--- config.mk ---
export PLATFORM = ihp-sg13g2
export DESIGN_NAME = ama_riscv_decode_queue_flat
export DESIGN_NICKNAME = d
export VERILOG_FILES = /design/src/rtl/ama_riscv_decode_queue_if.sv /design/src/rtl/ama_riscv_decode_queue.sv /design/src/flat_wrapper.sv
export SDC_FILE = /design/constraint.sdc
export NUM_CORES = 1
export LEC_CHECK = 0
export BUFFER_PORTS_ARGS = -buffer_cell sg13g2_buf_2
export CORE_ASPECT_RATIO = 0.75
export CORE_MARGIN = 20
export CORE_UTILIZATION = 40
export DETAILED_ROUTE_END_ITERATION = 8
export SYNTH_ARGS = -nofsm -noshare
export SYNTH_HDL_FRONTEND = slang
export SYNTH_SLANG_ARGS = --single-unit
--- constraint.sdc ---
create_clock -name clk -period 2.65 [get_ports clk]
set_input_delay 0.1325 -clock clk [delete_from_list [all_inputs] [get_ports clk]]
set_output_delay 0.1325 -clock clk [all_outputs]
set_load 0.03 [all_outputs]
--- src/rtl/ama_riscv_decode_queue_if.sv ---
// Shared decode types plus the fetch-side / issue-side handshake bundle of the decode queue.
// Latency: n/a (types and wiring only).
// Backpressure: in_valid/in_ready on the fetch side, out_valid/out_ready on the issue side.
//
// Port summary (slave = the queue):
//   fetch side : in_valid, in_ready, in_inst, in_pc, flush
//   issue side : out_valid, out_ready, out_inst, out_pc, out_decoded, out_fe_ctrl, out_illegal
//   status     : count (occupancy, $clog2(DEPTH+1) bits)

package ama_riscv_pkg;

    typedef logic [31:0] arch_width_t;

    localparam logic [6:0] OPC7_R_TYPE = 7'b011_0011;
    localparam logic [6:0] OPC7_I_TYPE = 7'b001_0011;
    localparam logic [6:0] OPC7_LOAD   = 7'b000_0011;
    localparam logic [6:0] OPC7_STORE  = 7'b010_0011;
    localparam logic [6:0] OPC7_BRANCH = 7'b110_0011;
    localparam logic [6:0] OPC7_JALR   = 7'b110_0111;
    localparam logic [6:0] OPC7_JAL    = 7'b110_1111;
    localparam logic [6:0] OPC7_LUI    = 7'b011_0111;
    localparam logic [6:0] OPC7_AUIPC  = 7'b001_0111;
    localparam logic [6:0] OPC7_SYSTEM = 7'b111_0011;
    localparam logic [6:0] OPC7_CUSTOM = 7'b000_1011;

    // ALU op encoding is {inst[30], fn3} for the arithmetic cases.
    typedef enum logic [3:0] {
        ALU_OP_ADD    = 4'b0000,
        ALU_OP_SLL    = 4'b0001,
        ALU_OP_SLT    = 4'b0010,
        ALU_OP_SLTU   = 4'b0011,
        ALU_OP_XOR    = 4'b0100,
        ALU_OP_SRL    = 4'b0101,
        ALU_OP_OR     = 4'b0110,
        ALU_OP_AND    = 4'b0111,
        ALU_OP_SUB    = 4'b1000,
        ALU_OP_SRA    = 4'b1101,
        ALU_OP_PASS_B = 4'b1111
    } alu_op_t;

    typedef enum logic {
        ALU_A_SEL_RS1 = 1'b0,
        ALU_A_SEL_PC  = 1'b1
    } alu_a_sel_t;

    typedef enum logic {
        ALU_B_SEL_RS2 = 1'b0,
        ALU_B_SEL_IMM = 1'b1
    } alu_b_sel_t;

    typedef enum logic [2:0] {
        IG_DISABLED = 3'd0,
        IG_I_TYPE   = 3'd1,
        IG_S_TYPE   = 3'd2,
        IG_B_TYPE   = 3'd3,
        IG_J_TYPE   = 3'd4,
        IG_U_TYPE   = 3'd5
    } ig_sel_t;

    typedef enum logic [1:0] {
        WB_SEL_DMEM = 2'd0,
        WB_SEL_ALU  = 2'd1,
        WB_SEL_INC4 = 2'd2,
        WB_SEL_CSR  = 2'd3
    } wb_sel_t;

    typedef enum logic [1:0] {
        PC_SEL_INC4       = 2'd0,
        PC_SEL_ALU        = 2'd1,
        PC_SEL_START_ADDR = 2'd3
    } pc_sel_t;

    typedef struct packed {
        logic mult;
        logic custom;
        logic csr;
        logic branch;
        logic jump;
        logic load;
        logic store;
    } itype_t;

    typedef struct packed {
        itype_t     itype;
        alu_op_t    alu_op;
        alu_a_sel_t alu_a_sel;
        alu_b_sel_t alu_b_sel;
        ig_sel_t    ig_sel;
        wb_sel_t    wb_sel;
        logic       rd_we;
        logic       dmem_en;
    } decoder_t;

    typedef struct packed {
        pc_sel_t pc_sel;
        logic    pc_we;
        logic    stall_if;
    } fe_ctrl_t;

    localparam decoder_t DECODER_RST_VAL = '0;
    localparam fe_ctrl_t FE_CTRL_RST_VAL = '{pc_sel: PC_SEL_START_ADDR, pc_we: 1'b0, stall_if: 1'b0};

endpackage

interface ama_riscv_decode_queue_if #(
    parameter int DEPTH = 4
);
    import ama_riscv_pkg::*;

    localparam int CNT_W = $clog2(DEPTH + 1);

    logic        in_valid;
    logic        in_ready;
    arch_width_t in_inst;
    arch_width_t in_pc;
    logic        flush;

    logic        out_valid;
    logic        out_ready;
    arch_width_t out_inst;
    arch_width_t out_pc;
    decoder_t    out_decoded;
    fe_ctrl_t    out_fe_ctrl;
    logic        out_illegal;

    logic [CNT_W-1:0] count;

    // Driven by fetch + issue (testbench / neighbouring stages).
    modport master (
        output in_valid, in_inst, in_pc, flush, out_ready,
        input  in_ready, out_valid, out_inst, out_pc, out_decoded, out_fe_ctrl, out_illegal, count
    );

    // The decode queue itself.
    modport slave (
        input  in_valid, in_inst, in_pc, flush, out_ready,
        output in_ready, out_valid, out_inst, out_pc, out_decoded, out_fe_ctrl, out_illegal, count
    );

endinterface

--- src/rtl/ama_riscv_decode_queue.sv ---
// Buffered decode stage: DEPTH-entry FIFO of {inst, pc}, head entry decoded combinationally.
// Latency: 1 cycle from push edge to head visibility; decode adds no cycles (no bypass).
// Backpressure: in_ready = not full (registered only, ignores out_ready); out_valid = not empty.
//
// Ports:
//   clk, rst : clock, asynchronous active-high reset (pointers/count only, data not reset)
//   q        : ama_riscv_decode_queue_if.slave (fetch push side, issue pop side, flush, count)

module ama_riscv_decode_queue
    import ama_riscv_pkg::*;
#(
    parameter int DEPTH     = 4,
    parameter bit EN_MULT   = 1'b1,
    parameter bit EN_CUSTOM = 1'b1
)(
    input  logic                       clk,
    input  logic                       rst,
    ama_riscv_decode_queue_if.slave    q
);

    localparam int PTR_W = $clog2(DEPTH);
    localparam int CNT_W = $clog2(DEPTH + 1);
    localparam logic [CNT_W-1:0] CNT_FULL = CNT_W'(DEPTH);

    // ------------------------------------------------------------------
    // FIFO control
    // ------------------------------------------------------------------
    logic [PTR_W-1:0] wr_ptr_q, wr_ptr_d;
    logic [PTR_W-1:0] rd_ptr_q, rd_ptr_d;
    logic [CNT_W-1:0] count_q, count_d;

    arch_width_t inst_mem_q [DEPTH];
    arch_width_t inst_mem_d [DEPTH];
    arch_width_t pc_mem_q   [DEPTH];
    arch_width_t pc_mem_d   [DEPTH];

    logic in_ready;
    logic out_valid;
    logic push;
    logic pop;

    assign in_ready  = (count_q != CNT_FULL);
    assign out_valid = (count_q != '0);

    // Flush wins over both handshakes in the same cycle.
    assign push = q.in_valid & in_ready & ~q.flush;
    assign pop  = out_valid & q.out_ready & ~q.flush;

    always_comb begin
        wr_ptr_d = wr_ptr_q;
        rd_ptr_d = rd_ptr_q;
        count_d  = count_q;
        if (q.flush) begin
            wr_ptr_d = '0;
            rd_ptr_d = '0;
            count_d  = '0;
        end else begin
            if (push) wr_ptr_d = wr_ptr_q + 1'b1;
            if (pop)  rd_ptr_d = rd_ptr_q + 1'b1;
            case ({push, pop})
                2'b10:   count_d = count_q + 1'b1;
                2'b01:   count_d = count_q - 1'b1;
                default: count_d = count_q;
            endcase
        end
    end

    always_comb begin
        inst_mem_d = inst_mem_q;
        pc_mem_d   = pc_mem_q;
        if (push) begin
            inst_mem_d[wr_ptr_q] = q.in_inst;
            pc_mem_d[wr_ptr_q]   = q.in_pc;
        end
    end

    always_ff @(posedge clk or posedge rst) begin
        if (rst) begin
            wr_ptr_q <= '0;
            rd_ptr_q <= '0;
            count_q  <= '0;
        end else begin
            wr_ptr_q <= wr_ptr_d;
            rd_ptr_q <= rd_ptr_d;
            count_q  <= count_d;
        end
    end

    // Storage is deliberately left out of reset.
    always_ff @(posedge clk) begin
        inst_mem_q <= inst_mem_d;
        pc_mem_q   <= pc_mem_d;
    end

    // ------------------------------------------------------------------
    // Head decode
    // ------------------------------------------------------------------
    arch_width_t head_inst;
    arch_width_t head_pc;
    logic [6:0]  opc7;
    logic [2:0]  fn3;
    logic [6:0]  fn7;
    logic        rd_nz;

    assign head_inst = inst_mem_q[rd_ptr_q];
    assign head_pc   = pc_mem_q[rd_ptr_q];
    assign opc7      = head_inst[6:0];
    assign fn3       = head_inst[14:12];
    assign fn7       = head_inst[31:25];
    assign rd_nz     = (head_inst[11:7] != 5'd0);

    decoder_t dec;
    fe_ctrl_t fe;
    logic     legal;
    logic     rd_wr;

    always_comb begin
        dec   = DECODER_RST_VAL;
        fe    = '{pc_sel: PC_SEL_INC4, pc_we: 1'b1, stall_if: 1'b0};
        legal = (head_inst[1:0] == 2'b11);
        rd_wr = 1'b0;

        case (opc7)
            OPC7_R_TYPE: begin
                dec.alu_a_sel = ALU_A_SEL_RS1;
                dec.alu_b_sel = ALU_B_SEL_RS2;
                dec.ig_sel    = IG_DISABLED;
                dec.wb_sel    = WB_SEL_ALU;
                rd_wr         = 1'b1;
                if (fn7 == 7'h00) begin
                    dec.alu_op = alu_op_t'({1'b0, fn3});
                end else if (fn7 == 7'h20) begin
                    // Only SUB and SRA have an alternate encoding.
                    dec.alu_op = alu_op_t'({1'b1, fn3});
                    if (!(fn3 == 3'b000 || fn3 == 3'b101)) legal = 1'b0;
                end else if (fn7 == 7'h01) begin
                    // Multiplier consumes fn3 directly; ALU op is don't-care.
                    dec.itype.mult = 1'b1;
                    dec.alu_op     = ALU_OP_ADD;
                    if (!EN_MULT) legal = 1'b0;
                end else begin
                    legal = 1'b0;
                end
            end

            OPC7_I_TYPE: begin
                dec.alu_a_sel = ALU_A_SEL_RS1;
                dec.alu_b_sel = ALU_B_SEL_IMM;
                dec.ig_sel    = IG_I_TYPE;
                dec.wb_sel    = WB_SEL_ALU;
                rd_wr         = 1'b1;
                // inst[30] only selects SRAI; elsewhere it is immediate data.
                dec.alu_op    = alu_op_t'({(fn3 == 3'b101) & head_inst[30], fn3});
                if (fn3[1:0] == 2'b01) begin
                    if (!((fn7 == 7'h00) || (fn7 == 7'h20 && fn3 == 3'b101))) legal = 1'b0;
                end
            end

            OPC7_LOAD: begin
                dec.alu_b_sel    = ALU_B_SEL_IMM;
                dec.ig_sel       = IG_I_TYPE;
                dec.wb_sel       = WB_SEL_DMEM;
                dec.dmem_en      = 1'b1;
                dec.itype.load   = 1'b1;
                rd_wr            = 1'b1;
                if (fn3 == 3'b011 || fn3 == 3'b110 || fn3 == 3'b111) legal = 1'b0;
            end

            OPC7_STORE: begin
                dec.alu_b_sel   = ALU_B_SEL_IMM;
                dec.ig_sel      = IG_S_TYPE;
                dec.dmem_en     = 1'b1;
                dec.itype.store = 1'b1;
                if (fn3 > 3'b010) legal = 1'b0;
            end

            OPC7_BRANCH: begin
                // Predicted not taken: fetch keeps going sequentially.
                dec.alu_a_sel    = ALU_A_SEL_PC;
                dec.alu_b_sel    = ALU_B_SEL_IMM;
                dec.ig_sel       = IG_B_TYPE;
                dec.itype.branch = 1'b1;
                if (fn3 == 3'b010 || fn3 == 3'b011) legal = 1'b0;
            end

            OPC7_JALR: begin
                dec.alu_a_sel  = ALU_A_SEL_RS1;
                dec.alu_b_sel  = ALU_B_SEL_IMM;
                dec.ig_sel     = IG_I_TYPE;
                dec.wb_sel     = WB_SEL_INC4;
                dec.itype.jump = 1'b1;
                rd_wr          = 1'b1;
                fe.pc_sel      = PC_SEL_ALU;
                fe.stall_if    = 1'b1;
                if (fn3 != 3'b000) legal = 1'b0;
            end

            OPC7_JAL: begin
                dec.alu_a_sel  = ALU_A_SEL_PC;
                dec.alu_b_sel  = ALU_B_SEL_IMM;
                dec.ig_sel     = IG_J_TYPE;
                dec.wb_sel     = WB_SEL_INC4;
                dec.itype.jump = 1'b1;
                rd_wr          = 1'b1;
                fe.pc_sel      = PC_SEL_ALU;
                fe.stall_if    = 1'b1;
            end

            OPC7_LUI: begin
                dec.alu_b_sel = ALU_B_SEL_IMM;
                dec.ig_sel    = IG_U_TYPE;
                dec.wb_sel    = WB_SEL_ALU;
                dec.alu_op    = ALU_OP_PASS_B;
                rd_wr         = 1'b1;
            end

            OPC7_AUIPC: begin
                dec.alu_a_sel = ALU_A_SEL_PC;
                dec.alu_b_sel = ALU_B_SEL_IMM;
                dec.ig_sel    = IG_U_TYPE;
                dec.wb_sel    = WB_SEL_ALU;
                rd_wr         = 1'b1;
            end

            OPC7_SYSTEM: begin
                dec.alu_b_sel = ALU_B_SEL_IMM;
                dec.ig_sel    = IG_I_TYPE;
                dec.wb_sel    = WB_SEL_CSR;
                dec.itype.csr = 1'b1;
                rd_wr         = 1'b1;
            end

            OPC7_CUSTOM: begin
                dec.alu_a_sel    = ALU_A_SEL_RS1;
                dec.alu_b_sel    = ALU_B_SEL_RS2;
                dec.wb_sel       = WB_SEL_ALU;
                dec.itype.custom = 1'b1;
                rd_wr            = 1'b1;
                if (!EN_CUSTOM) legal = 1'b0;
            end

            default: legal = 1'b0;
        endcase

        dec.rd_we = rd_wr & rd_nz;

        // Illegal or empty head presents clean reset bundles downstream.
        if (!legal || !out_valid) begin
            dec = DECODER_RST_VAL;
            fe  = FE_CTRL_RST_VAL;
        end
    end

    // ------------------------------------------------------------------
    // Outputs
    // ------------------------------------------------------------------
    assign q.in_ready    = in_ready;
    assign q.out_valid   = out_valid;
    assign q.out_inst    = head_inst;
    assign q.out_pc      = head_pc;
    assign q.out_decoded = dec;
    assign q.out_fe_ctrl = fe;
    assign q.out_illegal = out_valid & ~legal;
    assign q.count       = count_q;

endmodule

--- src/flat_wrapper.sv ---
// flat-port wrapper written by rule: the top's interface ports become plain ports
module ama_riscv_decode_queue_flat import ama_riscv_pkg::*;
#(
    parameter int DEPTH     = 4,
    parameter bit EN_MULT   = 1'b1,
    parameter bit EN_CUSTOM = 1'b1
)
  (clk, rst, q_in_valid, q_in_inst, q_in_pc, q_flush, q_out_ready, q_in_ready, q_out_valid, q_out_inst, q_out_pc, q_out_decoded, q_out_fe_ctrl, q_out_illegal, q_count);
  ama_riscv_decode_queue_if #(.DEPTH(DEPTH)) q_i ();
  input  logic clk;
  input  logic rst;
  input wire logic [$bits(q_i.in_valid)-1:0] q_in_valid;
  input wire logic [$bits(q_i.in_inst)-1:0] q_in_inst;
  input wire logic [$bits(q_i.in_pc)-1:0] q_in_pc;
  input wire logic [$bits(q_i.flush)-1:0] q_flush;
  input wire logic [$bits(q_i.out_ready)-1:0] q_out_ready;
  output wire logic [$bits(q_i.in_ready)-1:0] q_in_ready;
  output wire logic [$bits(q_i.out_valid)-1:0] q_out_valid;
  output wire logic [$bits(q_i.out_inst)-1:0] q_out_inst;
  output wire logic [$bits(q_i.out_pc)-1:0] q_out_pc;
  output wire logic [$bits(q_i.out_decoded)-1:0] q_out_decoded;
  output wire logic [$bits(q_i.out_fe_ctrl)-1:0] q_out_fe_ctrl;
  output wire logic [$bits(q_i.out_illegal)-1:0] q_out_illegal;
  output wire logic [$bits(q_i.count)-1:0] q_count;
  assign q_i.in_valid = q_in_valid;
  assign q_i.in_inst = q_in_inst;
  assign q_i.in_pc = q_in_pc;
  assign q_i.flush = q_flush;
  assign q_i.out_ready = q_out_ready;
  assign q_in_ready = q_i.in_ready;
  assign q_out_valid = q_i.out_valid;
  assign q_out_inst = q_i.out_inst;
  assign q_out_pc = q_i.out_pc;
  assign q_out_decoded = q_i.out_decoded;
  assign q_out_fe_ctrl = q_i.out_fe_ctrl;
  assign q_out_illegal = q_i.out_illegal;
  assign q_count = q_i.count;
  ama_riscv_decode_queue #(.DEPTH(DEPTH), .EN_MULT(EN_MULT), .EN_CUSTOM(EN_CUSTOM)) u_core (.clk(clk), .rst(rst), .q(q_i));
endmodule
==> out/metrics.cfg, run 1 <==
[power_and_ir_drop]
max_rail_drop_vdd_mv = 5.233
total_power_w = 0.01333
power.density_mw_per_mm2 = 484.4
power.static_leakage_nw = 1858

[synthesis]
yosysSeqAreaShare_pct = 58.55
synth_cell_type_count = 34
synth_top_cell_by_area = sg13g2_dfrbpq_1
post_synth_inst_count = 795
syn_area_per_cell_um2 = 27.68
dominant_combinational_cell_family_by_area_after_synthesis = multiplexers
synth_simple_gate_area_share_pct = 4.477
yosysWarningCount = 1
synth_seq_cells = 263
synth_xor_xnor_area_share_pct = 0.4617
synth_compound_area_share_pct = 1.384
synth.mux.area_fraction_pct = 32.19
synth_top_area_share_pct = 58.55
syn_area_mm2 = 0.02201
synth-main-ff-cell = sg13g2_dfrbpq_1
synth_area_leaders = sg13g2_dfrbpq_1 (59%), sg13g2_mux2_1 (21%), sg13g2_mux4_1 (11%), sg13g2_buf_1 (1.2%), sg13g2_nor2_1 (0.82%)

[layout]
synthToLayoutAreaGrowth_pct = 25.09
design_area_mm2 = 0.02753
fin_nets = 1359
antennaDiodeCount = 0
final_layout_size_suffix_gt1_share_pct = 18.60
layout.cells.non_filler = 1296

[placed_design]
detailedPlacementHpwl_um = 30510
placement.io_buffers = 162
dpl.cell_count = 1235
post_dp_cell_area_mm2 = 0.02535
dp_slack_ns = 0.3285
rd_place_congestion = 0.5280

[min_path]
hold_path_class = in -> reg
min-delay-start = q_in_pc[4]

[grt]
groute.layer.metal4.usage_pct = 0
grtUsagemetal3_pct = 12.27
grt_start_max_net_pins = 9
global_route.usage.metal2_pct = 15.65
grt_remaining_overflow = 0
globalRouteTotalUtil_pct = 6.898
wire_length_of_the_first_global_routing_pass_um = 60680
antenna_violations_before_repair = 0
first_global_vias = 8336
grt_busiest_layer = Metal2

[die]
die-height_um = 243.1
initial_cell_density_of_the_core_pct = 40.64
boundaryPins = 163
row_count = 53
die_area_mm2 = 0.07557
fp.coreArea_mm2 = 0.05414
die_width_um = 310.8
well_tap_count = 0

[critical_path]
crit_fanout = 8
worst_setup_path_start_kind = register
path_buf_inv = 5
critical_path.startpoint = u_core.rd_ptr_q[1]
required_ns = 2.52
path_cells = buf_1 -> mux4_1 -> buf_1 -> nor2_2 -> nand4_1 -> buf_2 -> a21o_1 -> o21ai_1 -> o21ai_1 -> buf_1 -> a21oi_1 -> buf_2
arrival_ns = 2.23
timing.setup.critical_path_class = reg -> out
r2r-start = u_core.q.count[2]
crit_path_capture_type = primary output
timing.critical_path.mode_cell = sg13g2_buf_1
crit_path_max_incr_delay_ns = 0.27
cell_with_the_largest_stage_delay_on_the_worst_path = sg13g2_dfrbpq_1
path_delay_family = buffers and inverters

[sta]
final-hold-violation-count = 0
rsz0062_at_grt = false
fmax_mhz = 423.5
final.setup.tns_ns = 0
fanout_violations = 0
timing.final.crit_period_ns = 2.361
final-max-slew-violation-count = 0
relSlewSlack_pct = 82.84
fin_worst_skew_ns = 0.008486
minimum_setup_slack_in_the_final_design_ns = 0.2886
worst-slew-pin-transition_ns = 0.4304
setup_viol_count_final = 0
finalCritPeriodShare_pct = 89.11

[routing]
residual_drc = 0
wl_metal2_um = 20290
vias_per_instance = 5.616
postRouteAntennaNets = 0
dr_total_vias = 7278
firstDrtPassIters = 4
dr.first_iter.drc_count = 273
totalWireLength_um = 39830
detail_route_metal4_wl_um = 208
wire_per_inst_um = 30.74
metal3_wirelength_um = 19330

[clock_tree]
ctsHtreeMaxLevel = 3
worstSkewPairLatency_ns = 0.30
cts.path.max_buffers = 3
clock_net_sink_count = 263
tritoncts_clock_tree = built
path_clk_slew_ns = 0.03
root_buffer = sg13g2_buf_8
tritoncts.num_buffers = 42

[outcome]
run_status = completed

[job]
maximum_capacitance_violations = 0

==> layer usage <==
metal / vias up / share of wire [%]
Metal1: 3958 / -
Metal2: 3273 / 51
Metal3: 47 / 49
Metal4: 0 / 0.52
Metal5: - / 0
==> layout by cell type, fill, tap and decap left out, types with 4 or more instances in the layout <==
master           count
sg13g2_dfrbpq_1    262
sg13g2_mux2_1      256
sg13g2_tiehi       256
sg13g2_buf_2       172
sg13g2_buf_1        79
sg13g2_mux4_1       64
sg13g2_buf_16       40
sg13g2_nor2_1       25
sg13g2_a21oi_1      14
sg13g2_nor3_1       14
sg13g2_o21ai_1      11
sg13g2_buf_8        11
sg13g2_nand2_1      10
sg13g2_inv_1         9
sg13g2_nor2_2        9
sg13g2_nor4_1        6
sg13g2_a22oi_1       6
sg13g2_or2_1         6
sg13g2_nor2b_1       5
sg13g2_nand3_1       5
sg13g2_nand4_1       5
sg13g2_nand2b_1      4
sg13g2_xnor2_1       4
==> cells in the mapped netlist (2+ instances only) <==
cell,count
sg13g2_xor2_1,3
sg13g2_mux4_1,64
sg13g2_and4_1,2
sg13g2_o21ai_1,11
sg13g2_buf_16,2
sg13g2_nor4_2,2
sg13g2_nor2b_1,5
sg13g2_dfrbpq_1,263
sg13g2_nand2b_1,5
sg13g2_nand2_1,10
sg13g2_nor4_1,6
sg13g2_a22oi_1,6
sg13g2_buf_4,3
sg13g2_nand4_1,5
sg13g2_nand3b_1,2
sg13g2_mux2_1,256
sg13g2_xnor2_1,4
sg13g2_nor2_2,9
sg13g2_a21oi_1,14
sg13g2_inv_1,8
sg13g2_buf_2,16
sg13g2_nor3_2,2
sg13g2_or2_1,6
sg13g2_nor2_1,25
sg13g2_nand3_1,5
sg13g2_nor3_1,14
sg13g2_buf_8,2
sg13g2_buf_1,37
sg13g2_and2_1,3
==> power by group <==
part	internal, W	switching (W)
Combinational	0.00129	0.00116
Clock	0.00243	0.00122
Sequential	0.00686	0.000378
==> state kept, by name (all words and copies together) (netlist names) <==
| register | count |
|---|---|
| u_core.inst_mem_q | 128 |
| u_core.pc_mem_q | 128 |
| u_core.q.count | 3 |
| u_core.rd_ptr_q | 2 |
| u_core.wr_ptr_q | 2 |
==> path summary, 6_finish.rpt <==
kind | end | depth (start not counted) | slack (ns)
worst max-delay path | q_out_decoded[3] | 12 | 0.29
worst min-delay path | u_core.pc_mem_q[4] | 2 | 0.05
worst max register to register | u_core.inst_mem_q[108] | 8 | 0.78
worst min register to register | u_core.inst_mem_q[86] | 1 | 0.31
max in group asynchronous | u_core.rd_ptr_q[1] | 2 | 2.40
min in group asynchronous | u_core.rd_ptr_q[0] | 2 | 0.23
==> repair_timing <==
item	4_1_cts	5_1_grt
setup buffers	0	10
hold buffers	1	0
resized for setup	0	7
hold endpoints to repair	1	0
endpoints found under the setup margin	0	19
==> per-stage QoR <==
stage	hold slack, ns	util (%)
CTS	0.006716	50.60
finish	0.04570	50.84
global placement	0.3077	46.82
detailed placement	0.3092	46.82
global route	0.006323	50.84
floorplan	0.2617	-
==> cell families after synthesis <==
kind of cell    count (synthesis)
buf+inv                        68
xor+xnor                        7
simple gates                  104
other cells                     1
compound gates                 32
mux                           320
flops                         263
==> final cells by class <==
class	instances	area [um^2]
Clock inverter	1	5.443
Fill cell	2877	26610
Sequential cell	263	12890
Multi-Input combinational cell	463	8481
Tie cell	256	1858
Clock buffer	49	2027
Timing Repair Buffer	256	2226
Inverter	8	43.55
Power figures use the tool's default switching activity.
==> inputs of run 2 (changes only) <==
Settings changed: CORE_UTILIZATION 40 to 36, GPL_ROUTABILITY_DRIVEN set to 0.
==> out/metrics.cfg, run 2 (synthesis results as in run 1) <==
[die]
row_count = 55
die_area_mm2 = 0.08271
die-height_um = 254.1
well_tap_count = 0
die_width_um = 325.5
initial_cell_density_of_the_core_pct = 37.12
boundaryPins = 163
fp.coreArea_mm2 = 0.05928

[routing]
firstDrtPassIters = 4
totalWireLength_um = 41680
vias_per_instance = 5.761
dr.first_iter.drc_count = 369
residual_drc = 0
dr_total_vias = 7415
postRouteAntennaNets = 0
wire_per_inst_um = 32.38

[layout]
multiInputGateArea_mm2 = 0.008475
mostFrequentLayoutCell = sg13g2_dfrbpq_1
nFillCells = 3287
most-common-layout-cells = sg13g2_dfrbpq_1 (262), sg13g2_mux2_1 (256), sg13g2_tiehi (256), sg13g2_buf_2 (172), sg13g2_buf_1 (72)
synthToLayoutAreaGrowth_pct = 25.50
final_util_pct = 46.59
antennaDiodeCount = 0
layout.area.seq_mm2 = 0.01289
fin_nets = 1350
final_layout_size_suffix_gt1_share_pct = 18.57

[critical_path]
required_ns = 2.52
worst_setup_path_start_kind = register
reg2reg_setup_slack_ns = 0.81
rr_worst_depth = 8
crit_path_capture_type = primary output
crit_fanout = 8
critical_path.startpoint = u_core.rd_ptr_q[0]
r2r-start = u_core.q.count[2]
capture_point_of_the_critical_path = q_out_decoded[5]
crit-reg2reg-capture = u_core.inst_mem_q[119]
arrival_ns = 2.28
timing.setup.critical_path_class = reg -> out

[grt]
antenna_violations_before_repair = 0
globalRouteTotalUtil_pct = 6.572
first_global_vias = 8351
groute.layer.metal4.usage_pct = 0.05150
grt_start_max_net_pins = 9
grt_busiest_layer = Metal2
grtUsagemetal3_pct = 11.42
wire_length_of_the_first_global_routing_pass_um = 62880
grt_remaining_overflow = 0
global_route.usage.metal2_pct = 15.18

[sta]
finalCritPeriodShare_pct = 91.21
rsz0062_at_grt = false
worst-slew-pin-transition_ns = 0.4724
final-hold-violation-count = 0
fanout_violations = 0
setup_viol_count_final = 0
final-max-slew-violation-count = 0
timing.final.crit_period_ns = 2.417
fmax_mhz = 413.7
final.setup.tns_ns = 0
fin_worst_skew_ns = 0.002645
relSlewSlack_pct = 81.16

[placed_design]
placement.io_buffers = 162
detailedPlacementHpwl_um = 31940

[outcome]
run_status = completed

[clock_tree]
tritoncts_clock_tree = built
worstSkewPairLatency_ns = 0.26
root_buffer = sg13g2_buf_16
cts_hold_repair.buffers = 0
ctsHtreeMaxLevel = 3
path_clk_slew_ns = 0.02
cts.path.max_buffers = 3
clock_net_sink_count = 263
tritoncts.num_buffers = 42

[power_and_ir_drop]
power.static_leakage_nw = 2171
power.density_mw_per_mm2 = 493.9
max_rail_drop_vdd_mv = 6.336

[min_path]
hold_path_class = in -> reg
min-delay-start = q_in_inst[26]

[job]
maximum_capacitance_violations = 0

## run 2: cell count changes in the layout (fill, tap and decap cells not counted), sizes merged
cell / change
buf: -8
dlygate4sd3: -1
## run 2: how the worst min path moves through the flow
stage / end / slack, ns / depth (start not counted)
2_1_floorplan: u_core.inst_mem_q[32] / 0.26 / 1
3_3_place_gp: u_core.pc_mem_q[88] / 0.31 / 1
3_5_place_dp: u_core.inst_mem_q[98] / 0.31 / 1
4_1_cts: u_core.pc_mem_q[20] / 0.04 / 2
5_1_grt: u_core.inst_mem_q[90] / 0.04 / 2
6_report: u_core.inst_mem_q[58] / 0.08 / 2
## run 2: metrics by stage
step                      hold WS, ns  std cells  power (W)  setup slack, ns  instance area [um^2]
final                         0.08353       1287    0.01364           0.2330                 27620
after global routing          0.04216       1287    0.01416          0.01426                 27620
after CTS                     0.04299       1283    0.01374          0.03224                 27580
after detailed placement       0.3097       1229   0.009765           0.1993                 25330
after global placement         0.3080       1229   0.009728           0.3216                 25330
after floorplan                0.2617       1050   0.008997           0.7011                 23860
## run 2: metal layers
layer,routed length (um),vias to the layer above,share of wire [%]
Metal1,-,3934,-
Metal5,2,-,0.0048
Metal2,21350,3383,51
Metal4,617,2,1.5
Metal3,19710,96,47
## run 2: power by group
| part | switching (W) | internal (W) |
|---|---|---|
| clock | 0.00124 | 0.00269 |
| combinational | 0.00119 | 0.00127 |
| sequential | 0.000395 | 0.00686 |
## run 2: worst max-delay path: stages, from the launching register on
cell and delay [ns]:
sg13g2_dfrbpq_2 0.25, sg13g2_buf_4 0.19, sg13g2_mux4_1 0.36, sg13g2_nor2_2 0.15, sg13g2_nand4_1 0.14, sg13g2_buf_2 0.13
sg13g2_a21o_1 0.11, sg13g2_o21ai_1 0.07, sg13g2_o21ai_1 0.18, sg13g2_buf_2 0.17, sg13g2_nor4_2 0.12, sg13g2_buf_2 0.15
## run 2: what timing repair did
item                                   in CTS  in global routing
pin swaps                                   1                  1
endpoints found under the hold margin       0                  0
setup endpoints to repair                  12                 17
setup buffers                               4                  4
gates resized for setup                     0                  1
cloned                                      0                  0
## run 2: layout make-up
class	instances	area share [%]
flip-flops and latches	263	46.66
multi-input cells	463	30.69
clock buffers	49	8.048
repair buffers	247	7.700
tie cells	256	6.728
inverters	8	0.1577
clock inverters	1	0.01971
==> inputs of run 3 (changes only) <==
Settings changed: MAX_ROUTING_LAYER set to Metal4, SETUP_SLACK_MARGIN set to 0.3.
==> out/metrics.cfg, run 3 (synthesis results as in run 1) <==
[outcome]
run_status = completed

[layout]
fin_nets = 1368
synthToLayoutAreaGrowth_pct = 26.57
final_util_pct = 46.99
most-common-layout-cells = sg13g2_dfrbpq_1 (261), sg13g2_mux2_1 (256), sg13g2_tiehi (256), sg13g2_buf_2 (179), sg13g2_buf_1 (78)
final_layout_size_suffix_gt1_share_pct = 19.77
design_area_mm2 = 0.02785
antennaDiodeCount = 0
mostFrequentLayoutCell = sg13g2_dfrbpq_1

[grt]
grt_start_max_net_pins = 9
globalRouteTotalUtil_pct = 9.114
grt_remaining_overflow = 0
first_global_vias = 8434
antenna_violations_before_repair = 0
wire_length_of_the_first_global_routing_pass_um = 63070

[power_and_ir_drop]
power.density_mw_per_mm2 = 492.4
max_rail_drop_vdd_mv = 6.344
power.static_leakage_nw = 2162
total_power_w = 0.01371

[placed_design]
detailedPlacementHpwl_um = 31940
dp_slack_ns = 0.1993
placement.io_buffers = 162
post_dp_cell_area_mm2 = 0.02533

[critical_path]
worst_setup_path_start_kind = register
timing.critical_path.mode_cell = sg13g2_buf_1
arrival_ns = 2.11
crit_fanout = 8
required_ns = 2.52
cell_with_the_largest_stage_delay_on_the_worst_path = sg13g2_mux4_1
crit_path_capture_type = primary output
crit_path_max_incr_delay_ns = 0.31
path_cells = buf_8 -> mux4_1 -> buf_1 -> inv_1 -> nor2_1 -> o21ai_1 -> nand3_1 -> o21ai_1 -> buf_1 -> buf_1 -> nor3_1 -> buf_2
reg2reg_setup_slack_ns = 0.82
timing.setup.critical_path_class = reg -> out

[clock_tree]
root_buffer = sg13g2_buf_16
clock_net_sink_count = 263
cts_hold_repair.buffers = 0
worstSkewPairLatency_ns = 0.26
tritoncts.num_buffers = 42
path_clk_slew_ns = 0.02
ctsHtreeMaxLevel = 3
cts.path.max_buffers = 3
tritoncts_clock_tree = built

[sta]
timing.final.crit_period_ns = 2.239
setup_viol_count_final = 0
fmax_mhz = 446.7
rsz0062_at_grt = false
fin_worst_skew_ns = 0.003096
final-hold-violation-count = 0
final.setup.tns_ns = 0
finalCritPeriodShare_pct = 84.48
relSlewSlack_pct = 81.21
worst-slew-pin-transition_ns = 0.4712
final-max-slew-violation-count = 0
minimum_setup_slack_in_the_final_design_ns = 0.4112
fanout_violations = 0

[die]
die-height_um = 254.1
die_area_mm2 = 0.08271
die_width_um = 325.5
fp.coreArea_mm2 = 0.05928
initial_cell_density_of_the_core_pct = 37.12
boundaryPins = 163
well_tap_count = 0
row_count = 55

[routing]
dr.first_iter.drc_count = 382
vias_per_instance = 5.690
postRouteAntennaNets = 0
firstDrtPassIters = 4
residual_drc = 0
wire_per_inst_um = 32.19
totalWireLength_um = 42010
dr_total_vias = 7425

[min_path]
hold_path_class = in -> reg

[job]
maximum_capacitance_violations = 0

==> run 3: changes by cell type in the layout (fill, tap and decap cells not counted), sizes merged <==
cell	before	now
buf	296	314
==> run 3: repair_timing <==
item	CTS	global route
setup buffers	9	17
endpoints found under the setup margin	20	20
pin swaps	3	6
gates resized for setup	7	19
==> run 3: cell type report <==
type                            instances  area [um^2]
Timing Repair Buffer                  265         2324
Clock buffer                           49         2223
Fill cell                            3273        31430
Sequential cell                       263        12890
Clock inverter                          1        5.443
Tie cell                              256         1858
Multi-Input combinational cell        463         8510
Inverter                                8        43.55
==> run 3: final timing paths <==
check | depth (start not counted) | endpoint | startpoint
setup / recovery | 12 | q_out_decoded[13] | u_core.rd_ptr_q[0]
hold / removal | 2 | u_core.pc_mem_q[74] | q_in_pc[10]
setup reg to reg | 8 | u_core.pc_mem_q[65] | u_core.q.count[2]
hold reg to reg | 1 | u_core.inst_mem_q[77] | u_core.inst_mem_q[77]
max in group asynchronous | 2 | u_core.q.count[1] | rst
min in group asynchronous | 2 | u_core.rd_ptr_q[1] | rst
==> run 3: per-stage QoR <==
step | instances | hold WS, ns
4_1_cts | 1288 | 0.04299
3_5_place_dp | 1229 | 0.3097
5_1_grt | 1305 | 0.04164
3_3_place_gp | 1229 | 0.3080
2_1_floorplan | 1050 | 0.2617
6_report | 1305 | 0.08303
==> run 3: per-layer routing <==
layer	track usage, %	vias up	wire (um)
Metal1	-	3977	-
Metal2	15.24	3351	21740
Metal3	11.42	97	19690
Metal4	0.05150	0	574
Metal5	-	-	0
==> run 3: report_power, final <==
part	switching [W]	internal, W
Sequential	0.000395	0.00686
Combinational	0.00121	0.00131
Clock	0.00124	0.00269
==> run 3: worst max-delay path: cells and delay by family, from the launching register on <==
kind,cells,cell delay [ns]
multiplexers,1,0.31
buffers and inverters,6,0.72
flip-flops,1,0.25
AND/OR/NAND/NOR,3,0.25
AO/OA/AOI/OAI,2,0.32
